## src/rtl/lcd_seq.sv

```systemverilog
// lcd_seq: HD44780 power-up/init and character-write command sequencer feeding a byte writer.
// Optional feature macro LCD_SEQ_CURSOR_OPT_EN: skip the set-address byte when the request
// position matches the tracked cursor.
module lcd_seq #(
   parameter int CMD_WAIT_CYC   = 2000,
   parameter int CLR_WAIT_CYC   = 82000,
   parameter int PWRUP_WAIT_CYC = 750000,
   parameter int CNT_W          = 20
) (
   input  logic       iClk,
   input  logic       nRst,
   input  logic       iReqValid,
   output logic       oReqReady,
   input  logic [7:0] iReqChar,
   input  logic [4:0] iReqPos,
   output logic       oInitDone,
   output logic       oStart,
   output logic [7:0] oData,
   output logic       oRS,
   input  logic       iDone
);
   typedef enum logic [2:0] {PWRUP, ISSUE, WAIT, DELAY, IDLE} state_t;
   typedef enum logic [2:0] {INIT0, INIT1, INIT2, INIT3, INIT4, ADDR, CHAR} phase_t;

   state_t           state, state_n;
   phase_t           phase, phase_n;
   logic [CNT_W-1:0] cnt, cnt_n;
   logic [7:0]       chr, byte_n;
   logic             accept, fin, hit;

   assign accept = state == IDLE && iReqValid && oReqReady;
   assign fin    = state == DELAY && cnt == '0;
   assign byte_n = phase_n == ADDR  ? {1'b1, iReqPos[4], 2'b00, iReqPos[3:0]} :
                   phase_n == CHAR  ? (accept ? iReqChar : chr) :
                   phase_n == INIT2 ? 8'h0C :
                   phase_n == INIT3 ? 8'h01 :
                   phase_n == INIT4 ? 8'h06 : 8'h38;

`ifdef LCD_SEQ_CURSOR_OPT_EN
   logic [4:0] pos, cur_pos;
   logic       cur_vld;
   assign hit = cur_vld && iReqPos == cur_pos;
   // Cursor tracking: home after init, advance after each character, lost past column 15
   always_ff @(posedge iClk or negedge nRst)
      if (!nRst) begin
         pos     <= '0;
         cur_pos <= '0;
         cur_vld <= 1'b0;
      end else begin
         if (accept) pos <= iReqPos;
         if (fin && phase == INIT4) begin
            cur_pos <= '0;
            cur_vld <= 1'b1;
         end
         if (fin && phase == CHAR) begin
            cur_pos <= pos + 5'd1;
            cur_vld <= pos[3:0] != 4'hF;
         end
      end
`else
   assign hit = 1'b0;
`endif

   // Next-state, next-phase and delay counter logic
   always_comb begin
      state_n = state;
      phase_n = phase;
      cnt_n   = cnt;
      case (state)
         PWRUP:
            if (cnt == CNT_W'(PWRUP_WAIT_CYC - 1)) begin
               state_n = ISSUE;
               phase_n = INIT0;
            end else
               cnt_n = cnt + CNT_W'(1);
         ISSUE: state_n = WAIT;
         WAIT:
            if (iDone) begin
               state_n = DELAY;
               cnt_n   = (oData == 8'h01 && !oRS) ? CNT_W'(CLR_WAIT_CYC - 1) : CNT_W'(CMD_WAIT_CYC - 1);
            end
         DELAY:
            if (cnt != '0)
               cnt_n = cnt - CNT_W'(1);
            else if (phase == INIT4 || phase == CHAR)
               state_n = IDLE;
            else begin
               state_n = ISSUE;
               phase_n = phase == ADDR ? CHAR : phase_t'(phase + 3'd1);
            end
         IDLE:
            if (accept) begin
               state_n = ISSUE;
               phase_n = hit ? CHAR : ADDR;
            end
         default: state_n = PWRUP;
      endcase
   end

   // State register and registered outputs derived from the upcoming state
   always_ff @(posedge iClk or negedge nRst)
      if (!nRst) begin
         state     <= PWRUP;
         phase     <= INIT0;
         cnt       <= '0;
         chr       <= '0;
         oStart    <= 1'b0;
         oData     <= '0;
         oRS       <= 1'b0;
         oReqReady <= 1'b0;
         oInitDone <= 1'b0;
      end else begin
         state     <= state_n;
         phase     <= phase_n;
         cnt       <= cnt_n;
         oStart    <= state_n == ISSUE;
         oReqReady <= state_n == IDLE;
         if (accept) chr <= iReqChar;
         if (state_n == ISSUE) begin
            oData <= byte_n;
            oRS   <= phase_n == CHAR;
         end
         if (fin && phase == INIT4) oInitDone <= 1'b1;
      end
endmodule

```

## config.mk

```make
export PLATFORM = ihp-sg13g2
export DESIGN_NAME = lcd_seq
export DESIGN_NICKNAME = d
export VERILOG_FILES = /design/src/rtl/lcd_seq.sv
export SDC_FILE = /design/constraint.sdc
export NUM_CORES = 1
export LEC_CHECK = 0
export BUFFER_PORTS_ARGS = -buffer_cell sg13g2_buf_2
export CORE_UTILIZATION = 50
export CTS_CLUSTER_DIAMETER = 100
export CTS_CLUSTER_SIZE = 8
export DETAILED_ROUTE_END_ITERATION = 16
export PLACE_DENSITY_LB_ADDON = 0.12
export SYNTH_ARGS = -nofsm -noshare
export SYNTH_HDL_FRONTEND = slang
export SYNTH_SLANG_ARGS = --single-unit
```

## constraint.sdc

```tcl
create_clock -name iClk -period 4.45 [get_ports iClk]
set_clock_uncertainty 0.15 [all_clocks]
set_input_delay 0.445 -clock iClk [delete_from_list [all_inputs] [get_ports iClk]]
set_output_delay 0.445 -clock iClk [all_outputs]
set_load 0.05 [all_outputs]
```

==> results of run 1 <==
## power breakdown
part           switching [mW]  internal (mW)
clock network          0.0936         0.0764
logic                 0.00706        0.00466
registers                   0          0.527
total                   0.101          0.608
## Yosys cell counts (2+ instances only)
cell type / instances
or3_1: 3
nand2_1: 25
a221oi_1: 5
inv_1: 17
a22oi_1: 12
buf_2: 7
nor4_2: 3
buf_4: 2
buf_1: 8
a21o_1: 12
or2_1: 7
a21oi_1: 20
nand3_1: 15
o21ai_1: 35
nand3b_1: 4
nor4_1: 12
and2_1: 10
or4_1: 3
nand2b_1: 12
mux2_1: 11
nand4_1: 6
nor2b_1: 6
dfrbpq_1: 45
and4_1: 3
and3_1: 6
nor3_1: 14
nor2_1: 31
## cell usage in the layout (no fill, tap or decap)
cell type	count
a22oi_1	12
mux2_1	11
a221oi_1	5
o21ai_1	35
dfrbpq_1	45
or2_1	7
buf_4	9
or3_1	3
nand3_1	15
nand2b_1	12
nor4_1	12
and2_2	1
or3_2	1
and3_1	6
buf_2	28
a21o_1	12
nor2_1	31
buf_1	25
and2_1	10
nand2_1	25
or4_2	1
nand2_2	1
inv_1	20
a21oi_1	20
nor4_2	3
xor2_1	1
inv_4	1
nand4_1	6
a21oi_2	1
nor3_1	14
nand3b_1	4
nor2_2	1
and4_1	3
nor2b_1	6
or4_1	3
and4_2	1
## kinds of logic (layout without fill, tap and decap cells)
family / Yosys count / count (layout) / synth area share, %
DFF: 45 / 45 / 42.8
buffers and inverters: 36 / 83 / 5.40
muxes: 11 / 11 / 3.88
AOI/OAI and AO/OA: 85 / 85 / 16.9
and+or+nand+nor: 166 / 166 / 30.7
xor gates and xnor gates: 1 / 1 / 0.282
## routing by layer
layer   vias to the layer above  track usage (%)  part of all wire [%]
Metal2                     1244             18.4                    47
Metal5                        -                0                  0.11
Metal4                        2           0.0253                   4.2
Metal1                     1363                -                     -
Metal3                       94             13.5                    48
## layout make-up
type / instances / area [sq um]
multi-input combinational: 263 / 2660
clock buffer: 9 / 131
clock inverter: 3 / 16.3
sequential: 45 / 2200
fill: 559 / 4350
timing repair buffer: 53 / 435
inverter: 18 / 103
## state kept, by name, summed over array words and instances (netlist names)
signal	flops
state	2
oReqReady	1
oRS	1
oInitDone	1
cnt	20
oStart	1
oData	8
chr	8
phase	3
## critical path: stages (launching register included)
cell,delay [ns]
dfrbpq_1,0.24
nor4_1,0.18
nand4_1,0.21
buf_1,0.21
nor2_2,0.10
a21oi_1,0.10
o21ai_1,0.37
buf_1,0.22
nor2_1,0.07
a221oi_1,0.14
## final timing paths
| kind | end | slack, ns | cells past startpoint |
|---|---|---|---|
| max | oData[3] | 2.32 | 9 |
| max in group asynchronous | cnt[13] | 3.36 | 3 |
| min in group asynchronous | chr[7] | 0.27 | 1 |
| min reg2reg | oInitDone | 0.14 | 2 |
| max reg2reg | oData[3] | 2.32 | 9 |
| min | oInitDone | 0.14 | 2 |
## through the flow
| stage | area, sq um | util (%) | total power [mW] | setup WS [ns] | hold slack [ns] |
|---|---|---|---|---|---|
| global route | 5550 | 56.1 | 0.729 | 2.21 | 0.173 |
| CTS | 5550 | 56.1 | 0.712 | 2.39 | 0.148 |
| floorplan | 5150 | - | 0.534 | 2.78 | 0.120 |
| detailed placement | 5410 | 54.6 | 0.546 | 2.41 | 0.129 |
| global placement | 5410 | 54.6 | 0.546 | 2.54 | 0.125 |
| finish | 5550 | 56.1 | 0.709 | 2.32 | 0.144 |
==> out/metrics.yaml, run 1 <==
dp_cells: 379
numCtsBuffers: 9
grt_pass1_vias: 2739
hold_start: "oInitDone"
drive_above_1_share_pct: 12.3
slew_headroom_pct: 81.3
synthCells: 344
portBuffers: 28
wl_mm: 10.2
grt_max_degree: 9
cp-start-kind: "flip-flop"
die-area_sq_mm: 0.0186
num_vias: 2703
stdcell_count: 391
start_util_pct: 51.9
grt_pass1_wl_mm: 16.5
drcViolationCount: 0
antenna_found_initial: 0
vdd_drop_max_uv: 1030
syn2layout_area_growth_pct: 7.93
cap_violations: 0
required_ns: 4.39
tightest_slew_ns: 0.469
cts_tree: "done"
ioPinCount: 29
ant_nets: 0
num_rows: 26
place.gp.congestion: 0.464
dr.pass1.iters: 4
cp_max_fo: 8
yosys.area.top_type: "dfrbpq_1"
p_leak_nw: 296
rsz0062_at_grt: "no"
dpl.hpwl_mm: 7.82
drv_fanout: 0
drt_iter0_drc: 195
overflow: 0
reg2reg_from: "cnt[16]"
die_w_um: 136
synth_flop_cell: "dfrbpq_1"
worstSkewPairLatency_ns: 0.23
cts_root_buffer: "buf_4"
routedWlPerCell_um: 26.0
wl_metal3_mm: 4.93
clockBufferDepth: 2
ys_seq_elements: 45
cts_resized: 0
via_per_inst: 6.91
core_sq_mm: 0.00991
worstSetupPathType: "reg -> reg"
htreeDepth: 3
nets: 407
finalCriticalPeriod_ns: 2.13
fin_crit_sh_pct: 47.9
syn_area_sq_mm: 0.00515
grt_usage_pct: 7.85
powerDensity_mw_per_mm2: 128
avgSynthCellArea_sq_um: 15.0
final.setup.tns_ns: 0
yosysWarnings: 1
synth-seq-area-share_pct: 42.8
final_max_slew_viol_count: 0
clk_pin_slew_ns: 0.05
dieHeight_um: 136
setup_viol: 0
cp-end-kind: "flip-flop"
crit_start: "cnt[16]"
status: "completed"
metal4_length_um: 427
syn-num-nets: 361
netlist.area_leader.share_pct: 42.8
cts_setup_buffers: 0
finalHoldViolations: 0
synth_area_leaders: "dfrbpq_1, o21ai_1, nor2_1"
arrival_ns: 2.08
cts_hold_buf: 0
synth.distinct_cells: 37
taps: 0
diodes: 0
holdCritPathClass: "reg -> reg"
cts.sinks: 45
wl_metal2_mm: 4.82
fmax_mhz: 469
No activity file was read; power rests on OpenSTA's default activity.
==> inputs of run 2 (changes only) <==
==> constraint.sdc (replaced) <==
create_clock -name iClk -period 2 [get_ports iClk]
set_clock_uncertainty 0.15 [all_clocks]
set_input_delay 0.2 -clock iClk [delete_from_list [all_inputs] [get_ports iClk]]
set_output_delay 0.2 -clock iClk [all_outputs]
set_load 0.05 [all_outputs]
==> out/metrics.yaml, run 2 (synthesis gave the netlist of run 1 again) <==
cp_max_fo: 6  # -2
required_ns: 1.96  # -2.43 ns
r2r_cells: 8  # -1
via_per_inst: 6.68  # -3.3%
holdCritPathClass: "in -> reg"
dieHeight_um: 136  # unchanged
top_layer: "Metal4"
dpl.hpwl_mm: 8.05  # +3.0%
die_w_um: 136  # unchanged
finalCriticalPeriod_ns: 1.87  # -0.259 ns
arrival_ns: 1.83  # -0.25 ns
antenna_found_initial: 0  # unchanged
wl_metal2_mm: 4.97  # +3.2%
powerDensity_mw_per_mm2: 273  # +110%
grt_max_degree: 9  # unchanged
metal4_length_um: 448  # +4.9%
hold_start: "iReqChar[2]"
final.setup.tns_ns: 0  # unchanged
grt_pass1_vias: 2777  # +1.4%
wl_metal3_mm: 5.01  # +1.6%
drive_above_1_share_pct: 13.9  # +1.6 points
slew_headroom_pct: 85.0  # +3.7 points
rsz0062_at_grt: "no"
num_vias: 2740  # +1.4%
grt_pass1_wl_mm: 16.5  # +0.13%
core_sq_mm: 0.00991  # unchanged
rrSetupSlack_ns: 0.13  # -2.19 ns
status: "completed"
drt_iter0_drc: 234  # +20%
num_rows: 26  # unchanged
final_max_slew_viol_count: 0  # unchanged
worstSkewPairLatency_ns: 0.23  # about the same
finalHoldViolations: 0  # unchanged
ioPinCount: 29  # unchanged
dp_cells: 391  # +3.2%
numCtsBuffers: 9  # unchanged
ant_nets: 0  # unchanged
place.gp.congestion: 0.486  # +4.7%
diodes: 0  # unchanged
cp-end-kind: "flip-flop"
cap_violations: 0  # unchanged
clockBufferDepth: 2  # unchanged
dr.pass1.iters: 4  # unchanged
cts_root_buffer: "buf_4"
drcViolationCount: 0  # unchanged
reg_top3: "cnt (20), chr (8), oData (8)"
fin_crit_sh_pct: 93.6  # +46 points
cp_slowest_cell: "or4_2"
portBuffers: 28  # unchanged
most-common-layout-cells: "dfrbpq_1, buf_1, o21ai_1, nor2_1, buf_2"
tightest_slew_ns: 0.377  # -0.0921 ns
critPathTopFamily: "simple AND/OR/NAND/NOR gates"
clk_pin_slew_ns: 0.05  # about the same
hold_end: "chr[2]"
rr_endpoint: "oData[2]"
nets: 426  # +4.7%
worstSetupPathType: "reg -> reg"
taps: 0  # unchanged
max_stage_delay_ns: 0.29  # -0.08 ns
setup_viol: 0  # unchanged
stdcell_count: 410  # +4.9%
p_leak_nw: 281  # -5.4%
min_path_cells: 2  # unchanged
largest_reg_flops: 20  # unchanged
drv_fanout: 0  # unchanged
vdd_drop_max_uv: 2870  # +180%
wl_mm: 10.4  # +2.4%
die-area_sq_mm: 0.0186  # unchanged
grt_usage_pct: 7.89  # +0.039 points
fin_util_pct: 58.4  # +2.4 points
critPathBufInv: 2  # unchanged
cts.sinks: 45  # unchanged
syn2layout_area_growth_pct: 12.5
htreeDepth: 3  # unchanged
start_util_pct: 51.9  # unchanged
routedWlPerCell_um: 25.4  # -2.4%
cp_cell_sequence: "or4_2 > or2_1 > nor3_1 > nand2b_1 > o21ai_1 > buf_8 > inv_1 > mux2_1"
fmax_mhz: 534  # +14%
cts_tree: "done"
regMostFlops: "cnt"
reg2reg_from: "cnt[2]"
final_common_cell: "dfrbpq_1"
cp-start-kind: "flip-flop"
overflow: 0  # unchanged
==> run 2: worst max path at each step <==
stage,start,end,depth (start not counted)
global route,oReqReady,oData[2],7
floorplan,oReqReady,cnt[18],8
CTS,cnt[14],oData[2],9
detailed placement,cnt[1],oData[1],8
global placement,cnt[1],oData[2],7
finish,cnt[2],oData[2],8
==> run 2: routing by layer <==
metal   track usage [%]  vias to the layer above
Metal3             13.6                       84
Metal1                -                     1400
Metal2             18.4                     1256
Metal4                0                        0
Metal5                0                        -
==> run 2: worst reg2reg max path: cells and delay by family (launching register included) <==
family / cells / stage delay (ns)
buffers and inverters: 2 / 0.20
AO/OA/AOI/OAI: 1 / 0.20
flip-flops: 1 / 0.22
AND/OR/NAND/NOR: 4 / 0.82
multiplexers: 1 / 0.17
==> run 2: where the power goes <==
part	total [mW]	switching (mW)	internal [mW]
Clock	0.377	0.207	0.170
Combinational	0.0301	0.0160	0.0141
Sequential	1.17	0	1.17
==> run 2: through the flow <==
step | hold slack [ns] | instance area, sq um | worst slack (ns) | total power, mW
2_1_floorplan | 0.120 | 5150 | 0.334 | 1.19
3_3_place_gp | 0.126 | 5530 | 0.131 | 1.21
3_5_place_dp | 0.149 | 5530 | 0.120 | 1.21
4_1_cts | 0.00430 | 5690 | 0.0963 | 1.59
5_1_grt | 0.00978 | 5790 | 0.0127 | 1.63
6_report | 0.0307 | 5790 | 0.127 | 1.58
==> run 2: repair_timing <==
| item | in CTS | in global routing |
|---|---|---|
| resized for setup | 0 | 6 |
| setup buffers | 0 | 4 |
| hold buffers | 1 | 2 |
| endpoints found under the setup margin | 0 | 16 |
| endpoints found under the hold margin | 1 | 2 |
==> run 2: final cells by class <==
| class | instances | area (sq um) |
|---|---|---|
| clock buffer | 9 | 131 |
| fill | 567 | 4120 |
| timing repair buffer | 72 | 642 |
| clock inverter | 3 | 16.3 |
| sequential | 45 | 2200 |
| multi-input combinational | 263 | 2690 |
| inverter | 18 | 103 |
==> inputs of run 3 (changes only) <==
--- a/config.mk
+++ b/config.mk
@@ -7,6 +7,7 @@
 export LEC_CHECK = 0
 export BUFFER_PORTS_ARGS = -buffer_cell sg13g2_buf_2
 export CORE_UTILIZATION = 50
+export CTS_BUF_LIST = sg13g2_buf_16
 export CTS_CLUSTER_DIAMETER = 100
 export CTS_CLUSTER_SIZE = 8
 export DETAILED_ROUTE_END_ITERATION = 16
==> out/metrics.yaml, run 3 (synthesis gave the netlist of run 1 again) <==
drt_iter0_drc: 168  # -28%
reg_top3: "cnt (20), chr (8), oData (8)"
ant_nets: 0  # unchanged
dpl.hpwl_mm: 8.05  # unchanged
rr_endpoint: "oData[2]"
rrSetupSlack_ns: 0.13  # about the same
numCtsBuffers: 9  # unchanged
clk_pin_slew_ns: 0.02  # -0.03 ns
p_int_mw: 1.85  # +36%
final_max_slew_viol_count: 0  # unchanged
cts_tree: "done"
holdCritPathClass: "in -> reg"
drive_above_1_share_pct: 13.5  # -0.39 points
cap_violations: 0  # unchanged
cp_max_fo: 7  # +1
clockBufferDepth: 2  # unchanged
dieHeight_um: 136  # unchanged
fin_crit_sh_pct: 93.6  # about the same
cp-start-kind: "flip-flop"
tightest_slew_ns: 0.377  # -0.000256 ns
dr.pass1.iters: 4  # unchanged
multi_input_area_sq_mm: 0.00269  # -0.13%
grt_max_degree: 9  # unchanged
cts.sinks: 45  # unchanged
vdd_drop_max_uv: 3430  # +19%
final.setup.tns_ns: 0  # unchanged
grt_pass1_wl_mm: 16.5  # +0.18%
grt_pass1_vias: 2779  # +0.072%
routedWlPerCell_um: 25.7  # +1.1%
min_path_cells: 2  # unchanged
holdWs_ns: 0.0452  # +0.0145 ns
start_util_pct: 51.9  # unchanged
num_vias: 2736  # -0.15%
arrival_ns: 1.76  # -0.07 ns
largest_reg_flops: 20  # unchanged
ff_latch_area_sq_mm: 0.00220  # unchanged
r2r_cells: 9  # +1
via_per_inst: 6.72  # +0.59%
worstSetupPathType: "reg -> reg"
fmax_mhz: 534  # about the same
required_ns: 1.89  # -0.07 ns
p_comb_share_pct: 1.2  # -0.7 points
num_rows: 26  # unchanged
syn2layout_area_growth_pct: 16.9
taps: 0  # unchanged
die_w_um: 136  # unchanged
die-area_sq_mm: 0.0186  # unchanged
finalHoldViolations: 0  # unchanged
wl_mm: 10.5  # +0.33%
finalCriticalPeriod_ns: 1.87  # -0.000804 ns
drcViolationCount: 0  # unchanged
drv_fanout: 0  # unchanged
final_common_cell: "dfrbpq_1"
slew_headroom_pct: 85.0  # about the same
hold_end: "oReqReady"
status: "completed"
seq_power_share_pct: 54.9  # -19 points
setup_viol: 0  # unchanged
ioPinCount: 29  # unchanged
nets: 423  # -0.70%
fillCellCount: 547  # -3.5%
overflow: 0  # unchanged
p_switching_mw: 0.301  # +35%
worstSkewPairLatency_ns: 0.16  # -0.07 ns
cts_hold_buf: 0  # -1
core_sq_mm: 0.00991  # unchanged
regMostFlops: "cnt"
reg2reg_from: "cnt[16]"
htreeDepth: 3  # unchanged
total_power_mw: 2.15  # +36%
grt_usage_pct: 7.94  # +0.044 points
place.gp.congestion: 0.486  # unchanged
swShare_pct: 14.0  # -0.098 points
power_frac_clock_pct: 43.9  # +20 points
p_leak_nw: 276  # -1.8%
hold_start: "iReqValid"
cp-end-kind: "flip-flop"
portBuffers: 28  # unchanged
powerDensity_mw_per_mm2: 357  # +31%
most-common-layout-cells: "dfrbpq_1, buf_1, o21ai_1, nor2_1, buf_2"
diodes: 0  # unchanged
rsz0062_at_grt: "no"
antenna_found_initial: 0  # unchanged
cts_root_buffer: "buf_16"
run 3: cell count changes in the layout (fill, tap and decap cells not counted), sizes merged:
cell,before,now
dlygate4sd3,3,0
run 3: worst max path at each step:
stage	startpoint	endpoint	cells after the start
final	cnt[16]	oData[2]	9
after global routing	cnt[14]	oData[2]	9
after CTS	cnt[16]	oData[2]	9
after detailed placement	cnt[1]	oData[1]	8
after global placement	cnt[1]	oData[2]	7
after floorplan	oReqReady	cnt[18]	8
run 3: metal layers:
metal | wire, um | share of wire, % | up-vias | global-route usage, %
Metal5 | 0 | 0 | - | 0
Metal4 | 276 | 2.6 | 0 | 0
Metal3 | 5030 | 48 | 75 | 13.7
Metal2 | 5160 | 49 | 1264 | 18.6
Metal1 | - | - | 1397 | -
run 3: what timing repair did:
action                     CTS  global route
resized for setup            0             4
setup endpoints to repair    0            15
setup buffers                0             4
run 3: critical path, stage by stage, from the launching register on:
cell and delay, ns:
dfrbpq_1 0.23, nor4_2 0.16, nand4_1 0.14, buf_1 0.14, buf_1 0.15, nor4_2 0.17
nor2_1 0.12, and2_1 0.16, a221oi_1 0.19, mux2_1 0.14
run 3: layout make-up:
class	instances	share of cell area (%)
multi-input cells	263	44.7
inverters	18	1.72
clock inverters	3	0.272
flip-flops and latches	45	36.7
clock buffers	9	6.79
repair buffers	69	9.84
run 3: stage by stage:
step,instance area (sq um),setup WS (ns),utilization [%],std cells
floorplan,5150,0.334,-,344
global placement,5530,0.131,55.8,391
detailed placement,5530,0.120,55.8,391
CTS,5950,0.108,60.1,403
global route,6010,0.000869,60.7,407
finish,6010,0.128,60.7,407
run 3: power groups by stage:
stage | registers [mW] | clock network (mW) | logic [mW]
2_1_floorplan | 1.19 | 0 | 0.000772
3_3_place_gp | 1.19 | 0 | 0.0266
4_1_cts | 1.18 | 0.951 | 0.0270
5_1_grt | 1.18 | 0.991 | 0.0295
3_5_place_dp | 1.19 | 0 | 0.0269
6_report | 1.18 | 0.944 | 0.0264
